File: config.mk
export PLATFORM = ihp-sg13g2
export DESIGN_NAME = surfturf_cmd_scheduler
export DESIGN_NICKNAME = d
export VERILOG_FILES = /design/src/rtl/surfturf_cmd_scheduler.sv
export SDC_FILE = /design/constraint.sdc
export NUM_CORES = 1
export LEC_CHECK = 0
export ABC_CLOCK_PERIOD_IN_PS = 1000
export BUFFER_PORTS_ARGS = -buffer_cell sg13g2_buf_2
export CAP_MARGIN = 20
export CORE_MARGIN = 35
export CORE_UTILIZATION = 43
export CTS_CLUSTER_SIZE = 7
export DETAILED_ROUTE_END_ITERATION = 12
export GPL_TIMING_DRIVEN = 0
export HOLD_SLACK_MARGIN = 0.08
export PLACE_DENSITY = 0.76
export SLEW_MARGIN = 20
export SYNTH_ARGS = -nofsm -noshare
export SYNTH_HDL_FRONTEND = slang
export SYNTH_SLANG_ARGS = --single-unit
File: constraint.sdc
create_clock -name sysclk_i -period 1 [get_ports sysclk_i]
set_input_delay 0 -clock sysclk_i [delete_from_list [all_inputs] [get_ports sysclk_i]]
set_output_delay 0 -clock sysclk_i [all_outputs]
set_load 0.01 [all_outputs]
File: src/rtl/surfturf_cmd_scheduler.sv
// Per-frame arbiter that grants the single SURF command slot to runcmd, trig or fw and registers a typed
// 32-bit command word. Define SURFTURF_SCHED_STARVE_EN to build the firmware anti-starvation promotion.
`ifndef RACKBUS_RUNCMD_BITS
`define RACKBUS_RUNCMD_BITS 2
`endif
`ifndef RACKBUS_TRIG_BITS
`define RACKBUS_TRIG_BITS 15
`endif

module surfturf_cmd_scheduler #(
    parameter int FRAME_LEN     = 8,
    parameter int FW_STARVE_MAX = 4
) (
    input  logic                            sysclk_i,
    input  logic                            rst_n_i,
    input  logic                            sync_i,
    input  logic                            fw_enable_i,
    input  logic [`RACKBUS_RUNCMD_BITS-1:0] runcmd_tdata,
    input  logic                            runcmd_tvalid,
    output logic                            runcmd_tready,
    input  logic [`RACKBUS_TRIG_BITS-1:0]   trig_tdata,
    input  logic                            trig_tvalid,
    output logic                            trig_tready,
    input  logic [7:0]                      fw_tdata,
    input  logic                            fw_tvalid,
    output logic                            fw_tready,
    output logic [31:0]                     cmd_o,
    output logic                            cmd_valid_o,
    output logic                            frame_start_o,
    output logic                            fw_starved_o
);
    // Encoding doubles as the command-word type field.
    typedef enum logic [1:0] {
        SRC_IDLE = 2'b00,
        SRC_RUN  = 2'b01,
        SRC_TRIG = 2'b10,
        SRC_FW   = 2'b11
    } src_e;

    localparam logic [7:0] FCNT_LAST = 8'(FRAME_LEN - 1);

    logic [7:0]  fcnt_reg;
    logic [31:0] cmd_reg;
    logic        cmd_valid_reg;
    logic        decision;
    logic        fw_cand;
    logic        promote;
    src_e        grant_sel;
    logic [31:0] cmd_next;

    // A realign pulse landing on the decision cycle suppresses that decision.
    assign decision = (fcnt_reg == FCNT_LAST) && !sync_i;
    assign fw_cand  = fw_tvalid && fw_enable_i;

    always_ff @(posedge sysclk_i or negedge rst_n_i) begin
        if (!rst_n_i) begin
            fcnt_reg <= '0;
        end else if (sync_i || (fcnt_reg == FCNT_LAST)) begin
            fcnt_reg <= '0;
        end else begin
            fcnt_reg <= fcnt_reg + 8'd1;
        end
    end

`ifdef SURFTURF_SCHED_STARVE_EN
    localparam logic [3:0] SCNT_MAX = 4'(FW_STARVE_MAX);

    logic [3:0] scnt_reg;

    assign promote      = (scnt_reg == SCNT_MAX);
    assign fw_starved_o = promote;

    always_ff @(posedge sysclk_i or negedge rst_n_i) begin
        if (!rst_n_i) begin
            scnt_reg <= '0;
        end else if (decision) begin
            if (!fw_cand || (grant_sel == SRC_FW)) begin
                scnt_reg <= '0;
            end else if (scnt_reg != SCNT_MAX) begin
                scnt_reg <= scnt_reg + 4'd1;
            end
        end
    end
`else
    assign promote      = 1'b0;
    assign fw_starved_o = 1'b0;
`endif

    always_comb begin
        grant_sel = SRC_IDLE;
        cmd_next  = '0;
        if (decision) begin
            if (promote && fw_cand) begin
                grant_sel = SRC_FW;
            end else if (runcmd_tvalid) begin
                grant_sel = SRC_RUN;
            end else if (trig_tvalid) begin
                grant_sel = SRC_TRIG;
            end else if (fw_cand) begin
                grant_sel = SRC_FW;
            end
        end
        case (grant_sel)
            SRC_RUN:  cmd_next[29:0] = 30'(runcmd_tdata);
            SRC_TRIG: cmd_next[29:0] = 30'(trig_tdata);
            SRC_FW:   cmd_next[29:0] = 30'(fw_tdata);
            default:  cmd_next[29:0] = '0;
        endcase
        cmd_next[31:30] = grant_sel;
    end

    assign runcmd_tready = (grant_sel == SRC_RUN);
    assign trig_tready   = (grant_sel == SRC_TRIG);
    assign fw_tready     = (grant_sel == SRC_FW);

    // The word is held for the whole frame; only a decision cycle refreshes it.
    always_ff @(posedge sysclk_i or negedge rst_n_i) begin
        if (!rst_n_i) begin
            cmd_reg       <= '0;
            cmd_valid_reg <= 1'b0;
        end else begin
            cmd_valid_reg <= decision;
            if (decision) begin
                cmd_reg <= cmd_next;
            end
        end
    end

    assign cmd_o         = cmd_reg;
    assign cmd_valid_o   = cmd_valid_reg;
    assign frame_start_o = (fcnt_reg == 8'd0);

endmodule

==> out/results.tsv, run 1 <==
stage	metric	value	unit
timing	clock skew	0.002606	ns
layout	share of cells above drive strength 1	30.74	%
route	1st-pass router iterations	4	
global_route	pin count of the biggest net entering global routing	9	
die	Tap Cells	0	
worst_setup_path	Crit path top cell by count	buf_16	
clock_tree	root buffer selected by CTS	buf_4	
die	core area	5378	sq um
route	post-route ant nets	0	
timing	Slew HR	90.66	%
worst_hold_path	worst min path class	in -> reg	
route	DR WL/cell	29.83	um
clock_tree	CTS HTree Levels	2	
run_status	failing checks	setup timing	
route	initial drt markers	71	
timing	Final Cycle Share	121.5	%
worst_setup_path	CP max FO	4	
timing	max-fanout violation count	0	
synth	Post-Syn Area per Cell	16.38	sq um
worst_setup_path	required time worst endpoint	1.00	ns
timing	Slew Limit Fails	0	
placed_design	count of input and output buffers	52	
timing	Min Clock Period, post-route	1.215	ns
worst_setup_path	slowest stage cell, crit path	dfrbpq_2	
global_route	GR Overflow Total	0	
route	via count	1438	
power_and_ir_drop	peak supply drop	8.445	mV
route	Routed WL	8.054	mm
clock_tree	Max clock buf depth	2	
run_status	status	finished, violations left	
global_route	Tot GR Track Use	4.894	%
synth	synth unique cells	25	
power_and_ir_drop	Leakage	127.4	nW
placed_design	GP Congestion	0.5695	
worst_setup_path	biggest cell delay along the critical path	0.20	ns
worst_setup_path	worst path arrival time	1.22	ns
synth	synth warn	1	
die	Die Area	21120	sq um
timing	Hold Vio Cnt, Final	0	
synth	Seq/Total Area, Yosys	52.20	%
synth	post-synthesis cell count	149	
clock_tree	clock sink total	26	
synth	count of state elements after synthesis	26	
worst_setup_path	critical path class	reg -> out	
timing	actual slew at the worst max-slew pin	0.2342	ns
clock_tree	CTS tree	built	
route	Via density	5.326	
die	Starting Density	45.38	%
worst_setup_path	critical-path cell list	nor4_2, nand4_1, buf_4, buf_16, buf_16, buf_16, inv_8, and2_1, buf_2	
worst_setup_path	R2R setup slack	-0.21	ns
timing	Fmax	822.7	MHz
placed_design	detailed-placement wirelength estimate	5.652	mm
flow_run	max_cap viols	0	
power_and_ir_drop	total power	0.002162	W
layout	Ant. Diodes	0	
clock_tree	worst skew pair latency	0.20	ns
global_route	vias in the first global route	1414	
timing	Worst Setup Slack, final	-0.2155	ns
die	Die Width	145.3	um
placed_design	Place WS	-0.3957	ns
route	DR DRC count	0	
clock_tree	number of CTS-inserted buffers	5	
layout	area delta synth->final	58.96	%
timing	RSZ-0062 raised after global routing	true	
worst_setup_path	startpoint types	flip-flop	
layout	max reg flops	17	
layout	Net count, final	302	
power_and_ir_drop	P per Cell Area	557.3	nW/um^2
worst_setup_path	Setup crit end kind	output pin	
clock_tree	clk slew on worst S/H paths	0.05	ns
synth	synthesized cell area	2440	sq um
timing	Final setup viols	21	
timing	Post-Route Setup TNS	-3.266	ns
die	# IOs	70	
die	Die Y	145.3	um
global_route	initial antenna violation count	0	
die	Rows	19	
global_route	first-pass GRT wire length	10.88	mm
power breakdown:
group          internal (W)  total (W)  switching [W]
logic              0.000142   0.000268       0.000125
registers           0.00145    0.00146      0.0000119
clock network      0.000191   0.000432       0.000240
what timing repair did:
action | 4_1_cts | 5_1_grt
resized for setup | 28 | 10
gates cloned | 0 | 0
setup buffers | 11 | 4
endpoints found under the setup margin | 21 | 21
hold buffers | 19 | 0
endpoints found under the hold margin | 13 | 0
pin swaps | 5 | 1
critical path, delay by kind of cell (launching register included):
family	cells	cell delay [ns]
flops	1	0.20
buf+inv	6	0.45
simple gates	3	0.38
layout by cell type, fill, tap and decap left out:
cell and n:
a22oi_1 6, inv_8 1, dfrbpq_2 5, a221oi_1 2
a21o_1 7, nand3_1 2, nand2_2 4, buf_4 6
and3_2 1, buf_1 41, nor3_1 7, xor2_1 4
o21ai_1 10, inv_1 5, dlygate4sd3_1 19, a21oi_1 2
buf_8 2, nor4_2 2, nand2_1 15, dfrbpq_1 21
xnor2_1 2, nor2b_2 2, nor2_1 13, buf_2 54
tielo 16, nor2b_1 7, nand4_1 3, and2_1 5
buf_16 6
synth_stat cells:
library cell	instances	area [sq um]
a22oi_1	6	65.09
buf_4	1	14.52
nor3_1	7	63.50
nor2b_2	1	12.70
dfrbpq_1	26	1274
buf_1	20	145.2
and2_1	5	45.36
xnor2_1	2	29.03
and3_1	1	12.70
nand2_1	19	137.9
nand4_1	3	32.66
inv_1	3	16.33
xor2_1	4	58.06
nor4_2	1	21.77
o21ai_1	10	90.72
nand3_1	2	18.14
tielo	1	7.258
inv_4	1	10.89
a21o_1	7	88.91
nor2b_1	8	72.58
a21oi_1	2	18.14
nor2_1	13	94.35
nor4_1	1	10.89
buf_8	3	70.76
a221oi_1	2	29.03
kinds of logic (layout without fill, tap and decap cells):
| group | count (synthesis) | in the layout | share of synthesized area (%) |
|---|---|---|---|
| other | 1 | 16 | 0.2974 |
| XOR/XNOR | 6 | 6 | 3.569 |
| AO/OA/AOI/OAI | 27 | 27 | 11.96 |
| flip-flops | 26 | 26 | 52.20 |
| AND/OR/NAND/NOR | 61 | 61 | 21.41 |
| buffers and inverters | 28 | 134 | 10.56 |
cell type report:
cell class,instances,area (sq um)
Multi-Input combinational cell,94,930.8
Sequential cell,26,1283
Timing Repair Buffer,99,1179
Inverter,4,34.47
Buffer,24,252.2
Clock inverter,2,10.89
Fill cell,240,1499
Clock buffer,5,72.58
Tie cell,16,116.1
metal layers:
layer | track usage, % | routed length, um | up-vias
Metal5 | 0 | 0 | -
Metal4 | 0 | 162 | 0
Metal3 | 7.833 | 3607 | 33
Metal2 | 12.20 | 4284 | 672
Metal1 | - | - | 733
through the flow:
stage / utilization [%] / hold slack [ns] / instances / instance area, sq um
5_1_grt: 72.13 / 0.08519 / 270 / 3879
6_report: 72.13 / 0.08572 / 270 / 3879
3_3_place_gp: 56.17 / 0.1692 / 216 / 3021
4_1_cts: 71.05 / 0.08294 / 267 / 3821
2_1_floorplan: - / 0.09701 / 164 / 2549
3_5_place_dp: 58.06 / 0.1484 / 230 / 3123
path summary, 6_finish.rpt:
check / from / end / cells past startpoint
worst max-delay path: fcnt_reg[4] / runcmd_tready / 9
worst min-delay path: trig_tdata[6] / cmd_o[6] / 4
worst max register to register: fcnt_reg[4] / cmd_o[14] / 10
worst min register to register: cmd_o[30] / cmd_o[30] / 2
max in group asynchronous: rst_n_i / cmd_o[11] / 3
min in group asynchronous: rst_n_i / fcnt_reg[5] / 3
(Power assumes the default switching activity.)
==> run 2: changes to the inputs <==
Settings changed: ABC_CLOCK_PERIOD_IN_PS 1000 to 1150, CORE_UTILIZATION 43 to 48, PLACE_DENSITY 0.76 to 0.81.
Clock period 1 ns to 1.15 ns, I/O delays scaled along.
==> out/results.tsv, run 2 (same netlist as run 1, synthesis figures left out) <==
stage	metric	value	unit	change
worst_setup_path	worst path arrival time	1.23	ns	was 1.22 ns
worst_setup_path	critical-path cell list	nor4_2, nand4_1, buf_4, buf_8, buf_1, buf_8, buf_8, a21o_1		was nor4_2, nand4_1, buf_4, buf_16, buf_16, buf_16, inv_8, and2_1, buf_2
worst_setup_path	startpoint types	flip-flop		unchanged
timing	actual slew at the worst max-slew pin	0.2507	ns	was 0.2342 ns
clock_tree	root buffer selected by CTS	buf_4		unchanged
timing	clock skew	0.003006	ns	was 0.002606 ns
clock_tree	CTS HTree Levels	2		unchanged
layout	share of cells above drive strength 1	29.48	%	was 30.74%
clock_tree	number of CTS-inserted buffers	5		unchanged
clock_tree	clock sink total	26		unchanged
global_route	Tot GR Track Use	5.155	%	was 4.894%
worst_setup_path	R2R setup slack	-0.0003	ns	was -0.21 ns
route	DR DRC count	0		unchanged
worst_hold_path	Hold Crit Start	trig_tdata[4]		was trig_tdata[6]
timing	Min Clock Period, post-route	1.150	ns	
route	initial drt markers	103		was 71
worst_setup_path	biggest cell delay along the critical path	0.20	ns	about the same
worst_hold_path	worst min path class	in -> reg		unchanged
worst_setup_path	required time worst endpoint	1.23	ns	was 1.00 ns
placed_design	detailed-placement wirelength estimate	5.838	mm	was 5.652 mm
timing	Slew HR	90.00	%	was 90.66%
clock_tree	CTS tree	built		unchanged
die	Die Area	19970	sq um	was 21120 sq um
route	Metal2 wire length	4.373	mm	was 4.284 mm
route	Routed WL	7.863	mm	was 8.054 mm
flow_run	max_cap viols	0		unchanged
die	# IOs	70		unchanged
die	Tap Cells	0		unchanged
route	WL Metal3	3.381	mm	was 3.607 mm
timing	max-fanout violation count	0		unchanged
layout	fin util	76.43	%	was 72.13%
global_route	initial antenna violation count	0		unchanged
placed_design	GP Congestion	0.5643		was 0.5695
route	1st-pass router iterations	4		unchanged
worst_setup_path	Setup crit end kind	flip-flop		was output pin
die	Starting Density	50.49	%	was 45.38%
die	Rows	18		was 19
run_status	failing checks	setup timing		unchanged
clock_tree	clk slew on worst S/H paths	0.05	ns	about the same
route	WL Metal4	108	um	was 162 um
global_route	GR Overflow Total	0		unchanged
power_and_ir_drop	peak supply drop	2.529	mV	was 8.445 mV
worst_setup_path	Critical R2R Launch	fcnt_reg[7]		was fcnt_reg[4]
clock_tree	Max clock buf depth	2		unchanged
route	Via density	5.190		was 5.326
timing	RSZ-0062 raised after global routing	true		unchanged
timing	Post-Route Setup TNS	-0.0003000	ns	was -3.266 ns
global_route	first-pass GRT wire length	10.94	mm	was 10.88 mm
die	Die Width	141.3	um	was 145.3 um
timing	Slew Limit Fails	0		unchanged
route	DR WL/cell	29.34	um	was 29.83 um
layout	max reg flops	17		unchanged
layout	Ant. Diodes	0		unchanged
global_route	pin count of the biggest net entering global routing	9		unchanged
clock_tree	worst skew pair latency	0.20	ns	about the same
power_and_ir_drop	P per Cell Area	502.6	nW/um^2	was 557.3 nW/um^2
timing	Hold Vio Cnt, Final	0		unchanged
worst_setup_path	Worst setup startpoint	fcnt_reg[7]		was fcnt_reg[4]
worst_setup_path	critical path class	reg -> reg		was reg -> out
placed_design	count of input and output buffers	52		unchanged
worst_setup_path	CP max FO	8		was 4
layout	area delta synth->final	51.38	%	was 58.96%
die	core area	4834	sq um	was 5378 sq um
die	Die Y	141.3	um	was 145.3 um
worst_setup_path	Crit path top cell by count	buf_8		was buf_16
layout	most frequent cells in the layout	buf_2, buf_1, dfrbpq_1, nand2_1, tielo		was buf_2, buf_1, dfrbpq_1, dlygate4sd3_1, tielo
timing	Final Cycle Share	100.0	%	
worst_setup_path	slowest stage cell, crit path	dfrbpq_2		unchanged
power_and_ir_drop	Leakage	103.5	nW	was 127.4 nW
layout	Fillers	196		was 240
layout	Net count, final	300		was 302
timing	Worst Setup Slack, final	-0.0003000	ns	was -0.2155 ns
route	via count	1391		was 1438
layout	Final Non-Filler Cells	268		was 270
timing	Final setup viols	1		was 21
placed_design	Post-Place Cells	230		unchanged
route	post-route ant nets	0		unchanged
run_status	status	finished, violations left		unchanged
timing	Fmax	869.3	MHz	
global_route	vias in the first global route	1417		was 1414
layout	most common cell after layout, fill and taps aside	buf_2		unchanged
-- run 2: cell count changes in the layout (fill, tap and decap cells not counted), moves of 2 or more --
cell / previous run / this run
buf_8: 2 / 4
buf_16: 6 / 2
nand2_1: 15 / 19
nor3_2: 0 / 3
dlygate4sd3_1: 19 / 14
buf_1: 41 / 46
nor3_1: 7 / 4
nand2_2: 4 / 0
-- run 2: worst max-delay path, delay by kind of cell (launching register included) --
kind	cells	cell delay, ns
AOI/OAI and AO/OA	1	0.12
buffers and inverters	5	0.43
DFF	1	0.20
and+or+nand+nor	2	0.29
-- run 2: worst paths after layout --
| kind | to | cells after the start |
|---|---|---|
| hold reg to reg | cmd_o[13] | 2 |
| min in group asynchronous | cmd_o[30] | 3 |
| setup / recovery | cmd_o[3] | 8 |
| hold / removal | cmd_o[4] | 4 |
| setup reg to reg | cmd_o[3] | 8 |
| max in group asynchronous | fcnt_reg[4] | 3 |
-- run 2: through the flow --
step	setup WS (ns)	power (W)	hold slack, ns	area (sq um)
floorplan	0.2090	0.001367	0.09701	2549
global placement	0.1230	0.001446	0.1720	3021
detailed placement	-0.2520	0.001461	0.1446	3123
CTS	-0.04686	0.001848	0.08341	3618
global route	-0.05932	0.001907	0.08226	3694
finish	-0.0003000	0.001857	0.09085	3694
-- run 2: cell type report --
cell class	instances	area (sq um)	area share, %
buffer	23	228.6	6.189
clock inverter	2	10.89	0.2947
timing repair buffer	98	1023	27.70
tie	16	116.1	3.143
inverter	4	34.47	0.9332
sequential	26	1285	34.77
multi-input combinational	94	923.5	25.00
clock buffer	5	72.58	1.965
-- run 2: metal layers --
metal	GRT usage, %	vias up	share of wire (%)
Metal5	0	-	0
Metal3	8.240	21	43
Metal1	-	725	-
Metal4	0	0	1.4
Metal2	12.87	645	56
-- run 2: power breakdown --
group	total (W)	switching [W]	internal (W)
combinational	0.000222	0.000108	0.000114
clock	0.000362	0.000196	0.000166
sequential	0.00127	0.0000107	0.00126
total	0.00186	0.000314	0.00154
-- run 2: timing repair --
action | 4_1_cts | 5_1_grt
endpoints found under the setup margin | 21 | 18
hold buffers | 14 | 0
setup buffers | 11 | 8
pin swaps | 3 | 3
endpoints found under the hold margin | 10 | 0
resized for setup | 19 | 9
==> run 3: changes to the inputs <==
Settings changed: TNS_END_PERCENT from default to 5.
==> out/results.tsv, run 3 (same netlist as run 1, synthesis figures left out) <==
stage	metric	value	unit	change
run_status	status	finished, final reports clean		was finished, violations left
placed_design	GP Congestion	0.5643		unchanged
worst_setup_path	crit path buf inv count	5		unchanged
worst_setup_path	slowest stage cell, crit path	dfrbpq_2		unchanged
power_and_ir_drop	Comb pwr share	11.9	%	was 12.0%
worst_setup_path	startpoint types	flip-flop		unchanged
worst_hold_path	worst min path class	in -> reg		unchanged
power_and_ir_drop	peak supply drop	2.776	mV	was 2.529 mV
timing	Fmax	870.7	MHz	was 869.3 MHz
timing	max-fanout violation count	0		unchanged
route	Routed WL	7.748	mm	was 7.863 mm
worst_setup_path	worst path arrival time	1.23	ns	about the same
timing	Hold Slack	0.09115	ns	was 0.09085 ns
worst_setup_path	Setup crit end kind	flip-flop		unchanged
placed_design	Area after DPL	3123	sq um	unchanged
layout	Final Non-Filler Cells	264		was 268
layout	most common cell after layout, fill and taps aside	buf_2		unchanged
route	WL Metal3	3.352	mm	was 3.381 mm
worst_setup_path	required time worst endpoint	1.23	ns	about the same
worst_setup_path	cell family with most CP delay	buffers and inverters		unchanged
layout	Fillers	206		was 196
timing	Final setup viols	0		was 1
timing	Final Cycle Share	99.87	%	was 100.0%
die	Die Area	19970	sq um	unchanged
route	DR DRC count	0		unchanged
worst_setup_path	biggest cell delay along the critical path	0.20	ns	about the same
clock_tree	clock sink total	26		unchanged
power_and_ir_drop	Int Power	0.001542	W	about the same
die	Tap Cells	0		unchanged
worst_hold_path	WHS Path Cells	4		unchanged
clock_tree	CTS tree	built		unchanged
layout	post-route cell area	3665	sq um	was 3694 sq um
timing	Hold Vio Cnt, Final	0		unchanged
die	Die Width	141.3	um	unchanged
worst_setup_path	critical-path cell list	nor4_2, nand4_1, buf_4, buf_8, buf_1, buf_8, buf_8, a21o_1		unchanged
route	initial drt markers	79		was 103
global_route	vias in the first global route	1417		unchanged
worst_setup_path	Worst Reg2Reg Path Length in Cells	8		unchanged
timing	actual slew at the worst max-slew pin	0.2466	ns	was 0.2507 ns
clock_tree	Max clock buf depth	2		unchanged
placed_design	count of input and output buffers	52		unchanged
die	Starting Density	50.49	%	unchanged
worst_hold_path	worst hold path endpoint	cmd_o[4]		unchanged
layout	Net count, final	296		was 300
timing	Min Clock Period, post-route	1.149	ns	was 1.150 ns
route	DR WL/cell	29.35	um	was 29.34 um
route	WL Metal4	76	um	was 108 um
worst_setup_path	R2R setup slack	0.001	ns	was -0.0003 ns
clock_tree	number of CTS-inserted buffers	5		unchanged
global_route	GR Overflow Total	0		unchanged
die	Rows	18		unchanged
worst_setup_path	Critical R2R Launch	fcnt_reg[7]		unchanged
timing	RSZ-0062 raised after global routing	true		unchanged
layout	most frequent cells in the layout	buf_2, buf_1, dfrbpq_1, nand2_1, tielo		unchanged
worst_setup_path	Crit path top cell by count	buf_8		unchanged
layout	area delta synth->final	50.19	%	was 51.38%
clock_tree	clk slew on worst S/H paths	0.05	ns	about the same
power_and_ir_drop	P per Cell Area	506.4	nW/um^2	was 502.6 nW/um^2
clock_tree	CTS HTree Levels	2		unchanged
route	1st-pass router iterations	4		unchanged
die	core area	4834	sq um	unchanged
timing	clock skew	0.002816	ns	was 0.003006 ns
global_route	initial antenna violation count	0		unchanged
layout	Ant. Diodes	0		unchanged
power_and_ir_drop	Clock Power Share	19.5	%	about the same
power_and_ir_drop	P_sw	0.0003137	W	was 0.0003143 W
power_and_ir_drop	Sequential Power Share	68.6	%	about the same
power_and_ir_drop	total power	0.001856	W	was 0.001857 W
timing	Slew Limit Fails	0		unchanged
worst_setup_path	reg2reg end	cmd_o[3]		unchanged
clock_tree	root buffer selected by CTS	buf_4		unchanged
global_route	pin count of the biggest net entering global routing	9		unchanged
worst_hold_path	Hold Crit Start	trig_tdata[4]		unchanged
die	# IOs	70		unchanged
route	post-route ant nets	0		unchanged
route	via count	1377		was 1391
worst_setup_path	CP max FO	8		unchanged
placed_design	detailed-placement wirelength estimate	5.838	mm	unchanged
flow_run	max_cap viols	0		unchanged
placed_design	Post-Place Cells	230		unchanged
die	Die Y	141.3	um	unchanged
layout	max reg flops	17		unchanged
global_route	Tot GR Track Use	5.155	%	unchanged
global_route	first-pass GRT wire length	10.94	mm	unchanged
route	Via density	5.216		was 5.190
worst_setup_path	critical path class	reg -> reg		unchanged
clock_tree	worst skew pair latency	0.20	ns	about the same
layout	share of cells above drive strength 1	29.92	%	was 29.48%
layout	fin util	75.83	%	was 76.43%
route	Metal2 wire length	4.320	mm	was 4.373 mm
timing	Slew HR	90.16	%	was 90.00%
power_and_ir_drop	Leakage	103.5	nW	about the same
power_and_ir_drop	Switching Share	16.90	%	was 16.93%
[run 3: power by group through the flow]
| stage | logic (W) | clock network [W] | registers, W |
|---|---|---|---|
| 4_1_cts | 0.000211 | 0.000366 | 0.00127 |
| 2_1_floorplan | 0.0000736 | 0 | 0.00129 |
| 3_5_place_dp | 0.000169 | 0 | 0.00129 |
| 6_report | 0.000221 | 0.000362 | 0.00127 |
| 5_1_grt | 0.000240 | 0.000392 | 0.00127 |
| 3_3_place_gp | 0.000156 | 0 | 0.00129 |
[run 3: repair_timing]
item	CTS	global route
hold buffers	14	0
setup buffers	11	4
pin swaps	3	3
endpoints found under the setup margin	21	18
endpoints found under the hold margin	10	0
gates resized for setup	19	9
cloned	0	0
[run 3: final cells by class]
| class | instances | area [sq um] | area share (%) |
|---|---|---|---|
| clock inverter | 2 | 10.89 | 0.2970 |
| sequential | 26 | 1285 | 35.05 |
| timing repair buffer | 94 | 994.3 | 27.13 |
| clock buffer | 5 | 72.58 | 1.980 |
| multi-input combinational | 94 | 923.5 | 25.20 |
| tie | 16 | 116.1 | 3.168 |
| buffer | 23 | 228.6 | 6.238 |
| inverter | 4 | 34.47 | 0.9406 |
[run 3: how the worst max path moves through the flow]
stage,start,endpoint,depth (start not counted)
final,fcnt_reg[7],cmd_o[3],8
after global routing,fcnt_reg[4],runcmd_tready,8
after CTS,fcnt_reg[4],runcmd_tready,9
after detailed placement,fcnt_reg[0],cmd_o[12],8
after global placement,fcnt_reg[0],cmd_o[6],5
after floorplan,fcnt_reg[0],cmd_o[2],5
[run 3: worst register-to-register path, stage by stage, from the launching register on]
cell and delay [ns]:
dfrbpq_2 0.20, nor4_2 0.16, nand4_1 0.13, buf_4 0.11, buf_8 0.08, buf_1 0.08
buf_8 0.08, buf_8 0.08, a21o_1 0.12
[run 3: metrics by stage]
step / worst slack, ns / TNS, ns
finish: 0.001467 / 0
global route: -0.06042 / -0.4902
CTS: -0.04686 / -0.06087
detailed placement: -0.2520 / -3.327
global placement: 0.1230 / 0
floorplan: 0.2090 / 0
[run 3: metal layers]
metal	global-route usage [%]	share of wire, %	up-vias
Metal2	12.87	56	639
Metal3	8.240	43	18
Metal1	-	-	720
Metal4	0	0.98	0
Metal5	0	0	-
